`config.mk`:
```
export PLATFORM = ihp-sg13g2
export DESIGN_NAME = vad_decision_smoother_flat
export DESIGN_NICKNAME = d
export VERILOG_FILES = /design/src/rtl/vad_decision_smoother_if.sv /design/src/rtl/vad_decision_smoother.sv /design/src/flat_wrapper.sv
export SDC_FILE = /design/constraint.sdc
export NUM_CORES = 1
export LEC_CHECK = 0
export BUFFER_PORTS_ARGS = -buffer_cell sg13g2_buf_2
export CAP_MARGIN = 20
export CORE_MARGIN = 20
export CORE_UTILIZATION = 50
export DETAILED_ROUTE_END_ITERATION = 6
export GPL_TIMING_DRIVEN = 0
export PLACE_DENSITY = 0.8
export SYNTH_ARGS = -nofsm -noshare
export SYNTH_HDL_FRONTEND = slang
export SYNTH_SLANG_ARGS = --single-unit
```
`constraint.sdc`:
```
create_clock -name clk -period 1.37 [get_ports clk]
set_input_delay 0.274 -clock clk [delete_from_list [all_inputs] [get_ports clk]]
set_output_delay 0.274 -clock clk [all_outputs]
set_load 0.005 [all_outputs]
```
`src/rtl/vad_decision_smoother_if.sv`:
```
// Bus between the classifier compare stage, the smoother and the host reader.
// Handshake: result_valid is a one-cycle strobe with no back-pressure; a record moves
// from out_data to the host on every rising clk where out_valid and out_ready are both 1.
// While out_valid is 1 and out_ready is 0, out_data stays stable.
interface vad_decision_smoother_if #(
  parameter int FIDX_W = 8
) ();
  logic [1:0]      result_in;
  logic            result_valid;
  logic            out_valid;
  logic            out_ready;
  logic [FIDX_W:0] out_data;

  modport master (output result_in, result_valid, out_ready, input out_valid, out_data);
  modport slave  (input result_in, result_valid, out_ready, output out_valid, out_data);
endinterface

```
`src/rtl/vad_decision_smoother.sv`:
```
// Turns per-frame class codes into a smoothed speech/non-speech decision (onset + hangover)
// and queues {vad_flag, frame_idx} records in a show-ahead FIFO for the host.
module vad_decision_smoother #(
  parameter int ONSET_FRAMES = 3,
  parameter int HANG_FRAMES  = 2,
  parameter int FIDX_W       = 8,
  parameter int DEPTH        = 4
) (
  input  logic                   clk,
  input  logic                   rst_n,
  input  logic                   clear,
  vad_decision_smoother_if.slave bus,
  output logic                   vad_flag,
  output logic                   overflow,
  output logic                   code_err,
  output logic [1:0]             fsm_state
);
  localparam int CW = (ONSET_FRAMES < 2) ? 1 : $clog2(ONSET_FRAMES + 1);
  localparam int HW = (HANG_FRAMES < 2) ? 1 : $clog2(HANG_FRAMES + 1);
  localparam int AW = $clog2(DEPTH);
  localparam int RW = FIDX_W + 1;
  localparam logic [AW:0] FULL_CNT = (AW + 1)'(DEPTH);

  typedef enum logic [1:0] {SILENCE = 2'd0, ONSET = 2'd1, SPEECH = 2'd2, HANGOVER = 2'd3} state_t;

  state_t            state, state_n;
  logic [CW-1:0]     cnt, cnt_n;
  logic [HW-1:0]     hcnt, hcnt_n;
  logic              vad_n;
  logic              is_s, is_n, frame_evt;
  logic [FIDX_W-1:0] frame_idx;

  logic [RW-1:0]     mem [DEPTH];
  logic [AW-1:0]     wr_ptr, rd_ptr;
  logic [AW:0]       count;
  logic              full, pop, push_ok;

  // Codes 00 and 11 are not frames: they neither step the FSM nor consume an index.
  assign is_s      = (bus.result_in == 2'b10);
  assign is_n      = (bus.result_in == 2'b01);
  assign frame_evt = bus.result_valid & (is_s | is_n);
  assign fsm_state = state;

  always_ff @(posedge clk or negedge rst_n) begin
    if (!rst_n) begin
      state    <= SILENCE;
      cnt      <= '0;
      hcnt     <= '0;
      vad_flag <= 1'b0;
    end else if (clear) begin
      state    <= SILENCE;
      cnt      <= '0;
      hcnt     <= '0;
      vad_flag <= 1'b0;
    end else begin
      state    <= state_n;
      cnt      <= cnt_n;
      hcnt     <= hcnt_n;
      vad_flag <= vad_n;
    end
  end

  always_comb begin
    state_n = state;
    cnt_n   = cnt;
    hcnt_n  = hcnt;
    if (frame_evt) begin
      case (state)
        SILENCE: if (is_s) begin
          cnt_n   = CW'(1);
          state_n = (ONSET_FRAMES == 1) ? SPEECH : ONSET;
        end
        ONSET: if (is_s) begin
          cnt_n = cnt + 1'b1;
          if (cnt + 1'b1 == CW'(ONSET_FRAMES)) state_n = SPEECH;
        end else begin
          cnt_n   = '0;
          state_n = SILENCE;
        end
        SPEECH: if (is_n) begin
          hcnt_n  = HW'(HANG_FRAMES);
          state_n = (HANG_FRAMES == 0) ? SILENCE : HANGOVER;
        end
        HANGOVER: if (is_s) begin
          state_n = SPEECH;
        end else if (hcnt == HW'(1)) begin
          state_n = SILENCE;
        end else begin
          hcnt_n = hcnt - 1'b1;
        end
        default: state_n = SILENCE;
      endcase
    end
  end

  always_comb begin
    vad_n = (state_n == SPEECH) || (state_n == HANGOVER);
  end

  always_ff @(posedge clk or negedge rst_n) begin
    if (!rst_n) begin
      frame_idx <= '0;
      code_err  <= 1'b0;
    end else if (clear) begin
      frame_idx <= '0;
      code_err  <= 1'b0;
    end else begin
      if (frame_evt) frame_idx <= frame_idx + 1'b1;
      if (bus.result_valid && bus.result_in == 2'b11) code_err <= 1'b1;
    end
  end

  // A full FIFO still accepts a push when the head leaves in the same cycle.
  assign full    = (count == FULL_CNT);
  assign pop     = bus.out_valid & bus.out_ready;
  assign push_ok = frame_evt & (~full | pop);

  always_ff @(posedge clk or negedge rst_n) begin
    if (!rst_n) begin
      wr_ptr   <= '0;
      rd_ptr   <= '0;
      count    <= '0;
      overflow <= 1'b0;
    end else if (clear) begin
      wr_ptr   <= '0;
      rd_ptr   <= '0;
      count    <= '0;
      overflow <= 1'b0;
    end else begin
      if (push_ok) wr_ptr <= wr_ptr + 1'b1;
      if (pop)     rd_ptr <= rd_ptr + 1'b1;
      case ({push_ok, pop})
        2'b10:   count <= count + 1'b1;
        2'b01:   count <= count - 1'b1;
        default: count <= count;
      endcase
      if (frame_evt && full && !pop) overflow <= 1'b1;
    end
  end

  always_ff @(posedge clk) begin
    if (push_ok) mem[wr_ptr] <= {vad_n, frame_idx};
  end

  assign bus.out_valid = (count != '0);
  assign bus.out_data  = bus.out_valid ? mem[rd_ptr] : '0;
endmodule

```
`src/flat_wrapper.sv`:
```
// flat-port wrapper written by rule: the top's interface ports become plain ports
module vad_decision_smoother_flat 
#(
  parameter int ONSET_FRAMES = 3,
  parameter int HANG_FRAMES  = 2,
  parameter int FIDX_W       = 8,
  parameter int DEPTH        = 4
)
  (clk, rst_n, clear, vad_flag, overflow, code_err, fsm_state, bus_result_in, bus_result_valid, bus_out_ready, bus_out_valid, bus_out_data);
  vad_decision_smoother_if #(.FIDX_W(FIDX_W)) bus_i ();
  input  logic clk;
  input  logic rst_n;
  input  logic clear;
  output logic vad_flag;
  output logic overflow;
  output logic code_err;
  output logic [1:0] fsm_state;
  input wire logic [$bits(bus_i.result_in)-1:0] bus_result_in;
  input wire logic [$bits(bus_i.result_valid)-1:0] bus_result_valid;
  input wire logic [$bits(bus_i.out_ready)-1:0] bus_out_ready;
  output wire logic [$bits(bus_i.out_valid)-1:0] bus_out_valid;
  output wire logic [$bits(bus_i.out_data)-1:0] bus_out_data;
  assign bus_i.result_in = bus_result_in;
  assign bus_i.result_valid = bus_result_valid;
  assign bus_i.out_ready = bus_out_ready;
  assign bus_out_valid = bus_i.out_valid;
  assign bus_out_data = bus_i.out_data;
  vad_decision_smoother #(.ONSET_FRAMES(ONSET_FRAMES), .HANG_FRAMES(HANG_FRAMES), .FIDX_W(FIDX_W), .DEPTH(DEPTH)) u_core (.clk(clk), .rst_n(rst_n), .clear(clear), .bus(bus_i), .vad_flag(vad_flag), .overflow(overflow), .code_err(code_err), .fsm_state(fsm_state));
endmodule
```
* Word level (Yosys, flattened, before mapping)
Memories as Yosys holds them, arrays and structs flattened. Cells that the tools add are included.
Operators by class: equal/unequal tests 17, bitwise gates (word level) 6, reduce and logical (&&, ||, !) cells 17, shift operators 0, mux-type cells 36, $add $sub $neg 7, $mul 0, magnitude comparators 0, div/mod/pow operators 0
Operators with widths (number):
- 2-bit 2-to-1 mux | 21
- 2-bit == test, second input constant | 8
- 8-bit 2-to-1 mux | 2
- 3-bit nonzero test | 4
- 2-bit nonzero test | 5
- 9-bit 2-to-1 mux | 1
- 8-bit by 1-bit adder with 8-bit output, second input constant | 1
- 2-bit by 1-bit == test with 1-bit output, second input constant | 4
- 2-bit case mux with 2 select lines | 2
- 2-bit case mux with 4 select lines | 1
- 1-bit 2-to-1 mux | 7
- 2-bit by 1-bit adder with 2-bit output, second input constant | 3
- 3-bit by 2-bit != test with 1-bit output, second input constant | 2
- 3-bit != test, second input constant | 2
- 3-bit case mux with 2 select lines | 1
- 5-bit AND reduction | 1
- 3-bit by 1-bit adder with 3-bit output, second input constant | 1
- 1-bit bitwise AND | 3
- 3-bit == test, second input constant | 1
- 1-bit logical AND | 3
- 3-bit 2-to-1 mux | 1
- 3-bit AND reduction | 1
- 3-bit by 1-bit subtractor with 3-bit output, second input constant | 1
- 2-bit logical NOT | 1
- other kinds (5) | 6
Storage, ports and cells: bits in read-only memories 0, RAM bits 36, flip-flop bits (word level) 24, latch bits 0, memories 1
Memory list:
- u_core.mem | depth 4, width 9, read ports 1, clocked after memory_dff 0, wr ports 1, RTL line vad_decision_smoother.sv:33 | logic [RW-1:0] mem [DEPTH];

* Depth between registers and ports, before layout
Gate-level depths: netlist of run 1.
word-level depth 9, gate-level depth with buffers 7, mapped depth without buffers 5

* Worst setup path after synthesis of run 1
Ideal clock, no wire load.
path type in2reg, start point in bus_result_in[1], end point mem u_core.mem[1][0] (netlist name), setup slack 77 ps, required time 1252 ps, buffers on the path 2, arrival time 1175 ps, stages on the path 7, cells stage by stage buf_16 nand2b_2 a221oi_1 nand2_2 or2_1 buf_8 mux2_1
On the way: cells in the longest elaborated chain, start to end 6
Ends and longest elaborated chain:
- start, declared | RTL line flat_wrapper.sv:18 | input wire logic [$bits(bus_i.result_in)-1:0] bus_result_in;
- 2-bit == test or 2-bit by 1-bit == test with 1-bit output (tied branches) | RTL line vad_decision_smoother.sv:39, vad_decision_smoother.sv:40
- 1-bit bitwise OR (*) | RTL line vad_decision_smoother.sv:41 | assign frame_evt = bus.result_valid & (is_s | is_n);
- 1-bit bitwise AND (*) | RTL line vad_decision_smoother.sv:41
- 1-bit bitwise AND (*) | RTL line vad_decision_smoother.sv:116 | assign push_ok = frame_evt & (~full | pop);
- 1-bit 2-to-1 mux (*) | RTL line vad_decision_smoother.sv:142 | if (push_ok) mem[wr_ptr] <= {vad_n, frame_idx};
- 1-bit 2-to-1 mux (not written as such) (*) | RTL line vad_decision_smoother.sv:142
- end, declared | RTL line vad_decision_smoother.sv:33
Every way passes the cells marked *; elsewhere a longest branch is shown, timed or not.

* Worst setup path in the final report of run 1
start point reg u_core.rd_ptr[0], end point out bus_out_data[3]
On the way: cells in the longest elaborated chain, start to end 2
Ends and longest elaborated chain:
- start, declared | RTL line vad_decision_smoother.sv:34 | logic [AW-1:0] wr_ptr, rd_ptr;
- start signal, assigned | RTL line vad_decision_smoother.sv:131 | if (pop) rd_ptr <= rd_ptr + 1'b1;
- memory read 4 x 9 bit
- 9-bit 2-to-1 mux | RTL line vad_decision_smoother.sv:146 | assign bus.out_data = bus.out_valid ? mem[rd_ptr] : '0;
- end, declared | RTL line flat_wrapper.sv:22 | output wire logic [$bits(bus_i.out_data)-1:0] bus_out_data;
No other way between the ends.

==> results by group, run 1 <==
Outcome
  – Outcome: complete, but fails checks
  – Failing checks: fanout limit

Floorplan
  – Overall die height: 143.4 um
  – Initial Utilization: 0.5272
  – Row count: 26
  – Core area: 10140 um^2
  – Die width: 143.4 um
  – DIE AREA: between 20000 and 25000 um^2
  – # Taps: 0
  – IO Pins: 22

Route
  – Vias/cell: 5.764
  – Number of DRC markers in iteration 0: 133
  – Final wirelength: 9001 um
  – Post-detailed-route count of antenna-violating nets: 0
  – Via count: roughly 2000
  – WL/cell: 25.57 um
  – DR DRC count: 0
  – DR pass1 iterations: 4

Final layout
  – Ant diodes: 0
  – Post-layout util: 0.6438
  – Synth-to-Final Area Change: 22.12%
  – Fill cells: 492
  – Final-stage net count: 356
  – Share of layout cells above drive strength 1: 0.1818
  – Final Cell Area: 6530 um^2
  – Finished Layout Cells: 352

Yosys
  – Post-synth top cells: dfrbpq_1 (59), mux2_1 (40), nor2_1 (20)
  – Largest area contributor in the netlist: dfrbpq_1
  – Compound-cell area share of the yosys netlist: 0.04274
  – Synthesized flop and latch total: 59
  – Yosys top cell area share: 0.5406
  – Top cells by area, synth: dfrbpq_1 (54%), mux2_1 (14%), mux4_1 (6.4%), nor2b_1 (2.9%), nor2_1 (2.7%)
  – Synth Area per Inst: 21.30 um^2
  – Largest family of logic cells by synthesized area: multiplexers
  – Synth unique cells: 31
  – Post-Syn Instances: 251
  – Mux contribution to synthesized area: 0.2036
  – Mapped Area: 5347 um^2
  – Synth warn: 1
  – Most frequent cell after synthesis: dfrbpq_1
  – Post-synthesis share of cell area spent on xor and xnor gates: 0.03529
  – Simple-gate area share of the yosys netlist: 0.1330
  – Synth Flop Type: dfrbpq_1
  – Sequential share of the synthesized area: 0.5406

CTS
  – Clock sink count: 59
  – CTS buffer count: 17
  – CTS root buffer: buf_4
  – Clk buf depth: 2
  – Register clock-pin slew on the reported worst setup and hold paths: 0.03 ns
  – CTS tree: built
  – # H-tree levels: 4
  – Worst-skew pair later-pin latency: 0.33 ns

Critical path
  – Worst setup EP type: output port
  – Worst Path Max Fanout: 3
  – WP data arrival: 1.06 ns
  – Setup crit start kind: register
  – Kind of critical path: register to output port
  – Critical path required time: 1.10 ns

STA
  – Minimum clock period: 1.338 ns
  – Fmax: 747.2 MHz
  – Worst Skew: 0.002488 ns
  – Worst slew pin tran: 0.2414 ns
  – Crit share post-route: 0.9769
  – Pins over their slew limit: 0
  – Hold Slack: between 0.08 and 0.09 ns
  – Max-fanout violation count: 1
  – Slew HR: 0.9037
  – RSZ-0062 raised after global routing: yes
  – Final Setup Violations: 0
  – Final Hold Viols: 0

Place
  – Hpwl dp: 6424 um
  – Placed Cells: 322
  – Buffers on Ports: 18
  – Placer Congestion: 0.5005
  – Area after DPL: approximately 6000 um^2

Worst hold path
  – Worst hold path class: input pin to register

GRT
  – Largest net degree at the start of global routing: 17
  – GRT Util Overall: 0.06487
  – Vias in the first global route: 2127
  – Initial antenna violation count: 0
  – GR Overflow Total: 0
  – Global-route wire length before repair: 14110 um

Power
  – Pwr dens: 624.9 nW/um^2
  – Leak: 268.7 nW
  – Maximum vdd drop: 5.099 mV

Job
  – Max-cap check violation count: 0
[metrics by stage]
step,setup WS (ns),setup TNS (ns),total power [W]
after detailed placement,-0.5145,-16.05,0.002658
after floorplan,0.07718,0,0.002593
after global routing,-0.02440,-0.1837,0.004198
after global placement,-0.1212,-3.399,0.002639
after CTS,-0.003698,-0.005222,0.004084
final,0.03166,0,0.004081
[critical path, stage by stage, from the launching register on]
cell and delay [ns]:
dfrbpq_2 0.20, buf_8 0.08, buf_1 0.09, mux4_1 0.22
nor2b_1 0.07, buf_2 0.07
[final timing paths]
path,endpoint,slack (ns),from,cells after the start
max in group asynchronous,u_core.frame_idx[0],0.77,rst_n,3
setup / recovery,bus_out_data[3],0.03,u_core.rd_ptr[0],5
setup reg to reg,u_core.mem[0][6],0.08,u_core.count[1],9
hold / removal,u_core.overflow,0.09,clear,2
min in group asynchronous,u_core.rd_ptr[1],0.29,rst_n,2
hold reg to reg,u_core.overflow,0.30,u_core.overflow,2
[registers in the layout (all words and copies together) (netlist names)]
| signal | flops |
|---|---|
| u_core.rd_ptr | 2 |
| u_core.cnt | 2 |
| u_core.frame_idx | 8 |
| u_core.mem | 36 |
| u_core.overflow | 1 |
| u_core.code_err | 1 |
| u_core.hcnt | 2 |
| u_core.fsm_state | 2 |
| u_core.count | 3 |
| u_core.wr_ptr | 2 |
[what timing repair did]
item                                    4_1_cts  5_1_grt
hold buffers                                  0        0
pin swaps                                     2        1
endpoints found under the setup margin       46       25
resized for setup                            25        6
setup buffers                                 5        5
hold endpoints to repair                      0        0
cloned                                        0        0
[logic make-up after synthesis]
family          after synthesis
compound gates               23
xor+xnor                     13
buf+inv                      24
flops                        59
mux                          50
other cells                   1
simple gates                 81
[layout by cell type, fill, tap and decap left out]
cell type | synthesis | routed
nor2b_2 | 0 | 3
xnor2_1 | 4 | 4
nand2b_1 | 6 | 6
nor2b_1 | 17 | 14
mux2_1 | 40 | 40
a21oi_1 | 12 | 12
nor3_1 | 5 | 4
nand4_1 | 1 | 1
buf_8 | 1 | 22
buf_4 | 2 | 4
buf_2 | 3 | 25
tiehi | 1 | 36
nand3b_1 | 2 | 2
buf_16 | 1 | 2
nand2_1 | 12 | 12
nor3_2 | 0 | 1
or2_1 | 2 | 2
and2_1 | 3 | 3
dfrbpq_1 | 59 | 56
a221oi_1 | 3 | 3
nor2_1 | 20 | 20
dfrbpq_2 | 0 | 3
nand2b_2 | 2 | 2
o21ai_1 | 6 | 6
mux2_2 | 1 | 1
nand2_2 | 1 | 1
inv_1 | 9 | 14
buf_1 | 8 | 23
nand3_1 | 7 | 7
xor2_1 | 9 | 9
mux4_1 | 9 | 9
and4_1 | 2 | 2
a22oi_1 | 2 | 2
nor4_1 | 1 | 1
[area by class of cell]
class / instances / area (um^2) / share of cell area
Buffer: 13 / 185.1 / 0.02834
Clock buffer: 17 / 391.9 / 0.06002
Clock inverter: 5 / 27.22 / 0.004168
Inverter: 9 / 48.99 / 0.007502
Multi-Input combinational cell: 167 / 2235 / 0.3423
Sequential cell: 59 / 2896 / 0.4435
Tie cell: 36 / 261.3 / 0.04001
Timing Repair Buffer: 46 / 484.4 / 0.07419
[routing by layer]
| layer | GRT usage | wire, um |
|---|---|---|
| Metal5 | 0 | 0 |
| Metal4 | 0 | 61 |
| Metal3 | 0.1031 | 3880 |
| Metal2 | 0.1634 | 5059 |
[where the power goes]
part	switching, W	internal, W
Combinational	0.000112	0.000149
Clock	0.000520	0.000890
Sequential	0.0000237	0.00239
No activity file was read; power rests on OpenSTA's default activity.
==> run 2: changes to the inputs <==
Settings changed: CORE_MARGIN 20 to 22, GPL_TIMING_DRIVEN 0 to unset.
==> results by group, run 2 (synthesized netlist as in run 1, its figures left out) <==
Outcome
  – Outcome: complete, but fails checks
  – Failing checks: fanout limit

CTS
  – CTS root buffer: buf_4
  – # H-tree levels: 4 (unchanged)
  – CTS buffer count: 17 (unchanged)
  – Worst-skew pair later-pin latency: 0.33 ns (about the same)
  – Register clock-pin slew on the reported worst setup and hold paths: 0.03 ns (about the same)
  – Clock sink count: 59 (unchanged)
  – Clk buf depth: 2 (unchanged)
  – CTS Hold Buffers Added: 0 (unchanged)
  – CTS tree: built

STA
  – Final Hold Viols: 0 (unchanged)
  – Slew HR: 0.9061 (+0.002311)
  – Hold Slack: 0.1145 ns (+0.02483 ns)
  – Final Setup Violations: 0 (unchanged)
  – Worst Skew: 0.003975 ns (+0.001487 ns)
  – Pins over their slew limit: 0 (unchanged)
  – Fmax: 759.1 MHz (+1.6%)
  – Max-fanout violation count: 1 (unchanged)
  – RSZ-0062 raised after global routing: yes
  – Crit share post-route: 0.9616 (-0.01529)
  – Worst slew pin tran: 0.2356 ns (-0.005793 ns)
  – Minimum clock period: 1.317 ns (-0.02095 ns)

Final layout
  – Reg area: 2894 um^2 (about the same)
  – Ant diodes: 0 (unchanged)
  – Commonest cells after routing, fill and taps aside: dfrbpq_1 (57), mux2_1 (40), tiehi (36)
  – Synth-to-Final Area Change: 18.26%
  – Post-layout util: 0.6003 (-0.04348)
  – Fill cells: 538 (+9.3%)
  – Top flop regs: u_core.mem x36, u_core.frame_idx x8, u_core.count x3
  – Largest reg by FF count: u_core.mem
  – Final-stage net count: 347 (-2.5%)
  – Area of the multi-input gates: 2224 um^2 (-0.49%)
  – Share of layout cells above drive strength 1: 0.1574 (-0.02438)
  – Most common cell after layout, fill and taps aside: dfrbpq_1
  – Max reg flops: 36 (unchanged)

Critical path
  – Worst path max stage delay: 0.23 ns (about the same)
  – Kind of critical path: register to output port
  – CP max stage cell: mux4_1
  – Worst path most repeated cell: buf_2
  – Critical path required time: 1.10 ns (about the same)
  – CP top delay family: multiplexers
  – Worst Path Max Fanout: 3 (unchanged)
  – Worst-path cell chain: buf_2 -> mux4_1 -> nor2b_1 -> buf_2
  – WP data arrival: 1.04 ns (-0.02 ns)
  – Worst Path Buf+Inv: 2 (-1)
  – Worst reg2reg startpoint: u_core.count[2]
  – Critical path origin: u_core.rd_ptr[0]
  – Setup crit start kind: register
  – Worst setup EP type: output port

Route
  – DR pass1 iterations: 4 (unchanged)
  – Number of DRC markers in iteration 0: 98 (-26%)
  – DR DRC count: 0 (unchanged)
  – Via count: 1905 (-6.1%)
  – Vias/cell: 5.554 (-3.6%)
  – Final wirelength: 8189 um (-9.0%)
  – WL/cell: 23.87 um (-6.6%)
  – Post-detailed-route count of antenna-violating nets: 0 (unchanged)

Power
  – Seq pwr share: 0.601 (+0.010)
  – Combinational Power Share: 0.057 (-0.007)
  – Total power: 0.004020 W (-1.5%)
  – Clock power frac: 0.343 (-0.003)
  – Pwr dens: 635.8 nW/um^2 (+1.7%)
  – Leak: 301.0 nW (+12%)
  – Power Internal: 0.003402 W (-0.65%)
  – Maximum vdd drop: 9.669 mV (+90%)
  – Switch share: 0.1536 (-0.007062)
  – NetSw: 0.0006176 W (-5.8%)

Floorplan
  – Initial Utilization: 0.5077 (-0.01953)
  – IO Pins: 22 (unchanged)
  – DIE AREA: 21730 um^2 (+5.7%)
  – Overall die height: 147.4 um (+2.8%)
  – Core area: 10530 um^2 (+3.8%)
  – Row count: 27 (+3.8%)
  – # Taps: 0 (unchanged)
  – Die width: 147.4 um (+2.8%)

GRT
  – Global-route wire length before repair: 13000 um (-7.9%)
  – Largest net degree at the start of global routing: 17 (unchanged)
  – Initial antenna violation count: 0 (unchanged)
  – GRT Util Overall: 0.05485 (-0.01002)
  – GRT Metal2 Usage: 0.1404 (-0.02307)
  – GRT Max-Usage Layer: Metal2
  – GR Overflow Total: 0 (unchanged)
  – Vias in the first global route: 2080 (-2.2%)
  – Metal3 Use GR: 0.08578 (-0.01728)
  – Metal4 usage: 0 (unchanged)

Job
  – Max-cap check violation count: 0 (unchanged)

Worst hold path
  – HP Start: clear
  – Worst hold path class: input pin to register

Place
  – Buffers on Ports: 21 (+3)
  – Placer Congestion: 0.4902 (-2.1%)
  – Hpwl dp: 6121 um (-4.7%)
## run 2: cell type report
type                    count  share of cell area
clock buffers              17             0.06198
tie cells                  36             0.04132
repair buffers             50             0.07518
inverters                   9            0.007747
clock inverters             5            0.004304
flip-flops and latches     59              0.4577
multi-input cells         167              0.3518
## run 2: power by group through the flow
stage                     logic [W]  clock network [W]  registers [W]
after floorplan            0.000167                  0        0.00243
after global placement     0.000215                  0        0.00243
after detailed placement   0.000218                  0        0.00244
after CTS                  0.000219            0.00141        0.00242
after global routing       0.000246            0.00147        0.00242
final                      0.000227            0.00138        0.00241
## run 2: metrics by stage
stage	worst slack, ns	cell area (um^2)	TNS [ns]	instances
floorplan	0.07718	5601	0	286
global placement	0.01174	5853	0	320
detailed placement	-0.001364	5853	-0.001364	320
CTS	-0.04409	6291	-0.2134	342
global route	-0.002291	6323	-0.003293	343
finish	0.05261	6323	0	343
## run 2: metal layers
layer	vias up	wire [um]	share of wire
Metal5	-	0	0
Metal1	1072	-	-
Metal3	19	3502	0.43
Metal4	0	136	0.017
Metal2	814	4550	0.56
## run 2: final timing paths
path / endpoint / slack, ns / cells after the start
min in group asynchronous: u_core.fsm_state[0] / 0.13 / 1
hold / removal: u_core.fsm_state[1] / 0.11 / 2
max in group asynchronous: u_core.wr_ptr[1] / 0.93 / 2
hold reg to reg: u_core.overflow / 0.29 / 2
setup / recovery: bus_out_data[5] / 0.05 / 4
setup reg to reg: u_core.mem[1][3] / 0.15 / 7
## run 2: timing repair
action	in CTS	in global routing
endpoints found under the setup margin	10	7
resized for setup	5	4
setup buffers	0	1
gates cloned	0	0
## run 2: worst reg2reg max path, delay by kind of cell (launching register included)
kind | cells | stage delay [ns]
buffers and inverters | 2 | 0.23
and+or+nand+nor | 3 | 0.35
muxes | 1 | 0.16
AOI/OAI and AO/OA | 1 | 0.11
DFF | 1 | 0.25
==> run 3: changes to the inputs <==
Settings changed: BUFFER_PORTS_ARGS -buffer_cell sg13g2_buf_2 to unset, DONT_BUFFER_PORTS set to 1, PLACE_DENSITY 0.8 to 0.78.
==> results by group, run 3 (synthesized netlist as in run 1, its figures left out) <==
CTS
  – CTS root buffer: buf_4
  – Register clock-pin slew on the reported worst setup and hold paths: 0.03 ns (about the same)
  – CTS buffer count: 17 (unchanged)
  – Post-CTS Setup Bufs: 0 (unchanged)
  – CTS tree: built
  – # H-tree levels: 4 (unchanged)
  – Clock sink count: 59 (unchanged)
  – Clk buf depth: 2 (unchanged)
  – Worst-skew pair later-pin latency: 0.33 ns (about the same)

STA
  – Worst slew pin tran: 0.3257 ns (+0.09011 ns)
  – Slack of the critical path: 0.09245 ns (+0.03984 ns)
  – Minimum clock period: 1.278 ns (-0.03984 ns)
  – Fmax: 782.8 MHz (+3.1%)
  – Worst Skew: 0.006007 ns (+0.002032 ns)
  – Pins over their slew limit: 0 (unchanged)
  – Slew HR: 0.8701 (-0.03594)
  – Final Setup Violations: 0 (unchanged)
  – RSZ-0062 raised after global routing: no
  – Crit share post-route: 0.9325 (-0.02908)
  – Max-fanout violation count: 2 (+1)
  – Final Hold Viols: 0 (unchanged)
  – Setup TNS: 0 ns (unchanged)

Critical path
  – Setup crit start kind: register
  – Worst reg2reg startpoint: u_core.count[0]
  – Worst setup EP type: output port
  – Register-to-register setup slack: 0.10 ns (-0.05 ns)
  – Worst Path Max Fanout: 8 (+5)
  – WP data arrival: 1.00 ns (-0.04 ns)
  – Critical path required time: 1.10 ns (about the same)
  – Critical path origin: u_core.rd_ptr[0]
  – Kind of critical path: register to output port

GRT
  – Metal4 usage: 0.003220 (+0.003220)
  – Global-route wire length before repair: 12900 um (-0.78%)
  – GRT Metal2 Usage: 0.1387 (-0.001717)
  – Vias in the first global route: 1968 (-5.4%)
  – Metal3 Use GR: 0.08318 (-0.002594)
  – GR Overflow Total: 0 (unchanged)
  – Largest net degree at the start of global routing: 24 (+7)
  – GRT Util Overall: 0.05444 (-0.0004173)
  – Initial antenna violation count: 0 (unchanged)
  – GRT Max-Usage Layer: Metal2

Place
  – Place WS: 0.005931 ns (+0.007295 ns)
  – Hpwl dp: 6046 um (-1.2%)
  – Placer Congestion: 0.4967 (+1.3%)
  – Buffers on Ports: 0 (-100%)

Route
  – WL/cell: 26.67 um (+12%)
  – Post-detailed-route count of antenna-violating nets: 0 (unchanged)
  – Via count: 1871 (-1.8%)
  – Vias/cell: 5.978 (+7.6%)
  – Final wirelength: 8348 um (+1.9%)
  – Number of DRC markers in iteration 0: 81 (-17%)
  – DR pass1 iterations: 4 (unchanged)
  – DR DRC count: 0 (unchanged)

Outcome
  – Outcome: complete, but fails checks
  – Failing checks: fanout limit

Worst hold path
  – Worst hold path class: input pin to async pin

Final layout
  – Commonest cells after routing, fill and taps aside: dfrbpq_1 (58), mux2_1 (40), tiehi (36)
  – Most common cell after layout, fill and taps aside: dfrbpq_1
  – Share of layout cells above drive strength 1: 0.08946 (-0.06798)
  – Area of the multi-input gates: 2224 um^2 (unchanged)
  – Top flop regs: u_core.mem x36, u_core.frame_idx x8, u_core.count x3
  – Final-stage net count: 317 (-8.6%)
  – Max reg flops: 36 (unchanged)
  – Synth-to-Final Area Change: 13.44%
  – Ant diodes: 0 (unchanged)
  – Fill cells: 541 (+0.56%)
  – Reg area: 2892 um^2 (about the same)
  – Largest reg by FF count: u_core.mem

Floorplan
  – Initial Utilization: 0.5077 (unchanged)
  – Die width: 147.4 um (unchanged)
  – # Taps: 0 (unchanged)
  – IO Pins: 22 (unchanged)
  – Overall die height: 147.4 um (unchanged)
  – DIE AREA: 21730 um^2 (unchanged)
  – Core area: 10530 um^2 (unchanged)
  – Row count: 27 (unchanged)

Power
  – Power Internal: 0.003388 W (-0.41%)
  – Switch share: 0.1482 (-0.005454)
  – Maximum vdd drop: 3.922 mV (-59%)
  – Pwr dens: 655.9 nW/um^2 (+3.2%)
  – Seq pwr share: 0.607 (+0.006)
  – Clock power frac: 0.345 (+0.002)
  – Leak: 315.0 nW (+4.7%)
  – Combinational Power Share: 0.048 (-0.009)
  – NetSw: 0.0005895 W (-4.6%)

Job
  – Max-cap check violation count: 0 (unchanged)
[run 3: power by group through the flow]
stage / logic [W] / registers [W] / clock network [W]
finish: 0.000191 / 0.00241 / 0.00137
global route: 0.000208 / 0.00242 / 0.00146
CTS: 0.000181 / 0.00241 / 0.00139
detailed placement: 0.000173 / 0.00244 / 0
global placement: 0.000170 / 0.00244 / 0
floorplan: 0.000167 / 0.00243 / 0
[run 3: final timing paths]
check / endpoint / depth (start not counted)
worst max-delay path: bus_out_data[8] / 3
worst min-delay path: u_core.cnt[0] / 0
worst max register to register: u_core.mem[1][3] / 7
worst min register to register: u_core.code_err / 2
max in group asynchronous: u_core.frame_idx[2] / 0
min in group clk: u_core.code_err / 2
[run 3: through the flow]
stage	total power (W)	utilization	hold WS, ns	instances	cell area [um^2]
6_report	0.003978	0.5759	0.04262	313	6066
5_1_grt	0.004091	0.5759	0.01489	313	6066
4_1_cts	0.003989	0.5716	0.001207	311	6020
3_5_place_dp	0.002610	0.5263	0.3090	286	5543
3_3_place_gp	0.002606	0.5263	0.3011	286	5543
2_1_floorplan	0.002593	-	0.2708	286	5601
[run 3: cell type report]
| type | count | share of cell area |
|---|---|---|
| clock buffers | 17 | 0.06461 |
| inverters | 9 | 0.008077 |
| flip-flops and latches | 59 | 0.4768 |
| tie cells | 36 | 0.04308 |
| repair buffers | 20 | 0.03619 |
| clock inverters | 5 | 0.004487 |
| multi-input cells | 167 | 0.3667 |
[run 3: layer usage]
metal / routed length (um) / share of wire / vias to the layer above
Metal5: 0 / 0 / -
Metal4: 225 / 0.027 / 0
Metal3: 3440 / 0.41 / 27
Metal2: 4681 / 0.56 / 833
Metal1: - / - / 1011
[run 3: worst max-delay path: stages (launching register included)]
cell,delay [ns]
dfrbpq_2,0.22
buf_8,0.12
mux4_1,0.24
nor2b_1,0.09
[run 3: what timing repair did]
item                                    CTS  global route
endpoints found under the hold margin     1            16
endpoints found under the setup margin    7            14
gates resized for setup                   1             4
hold buffers                              3             2
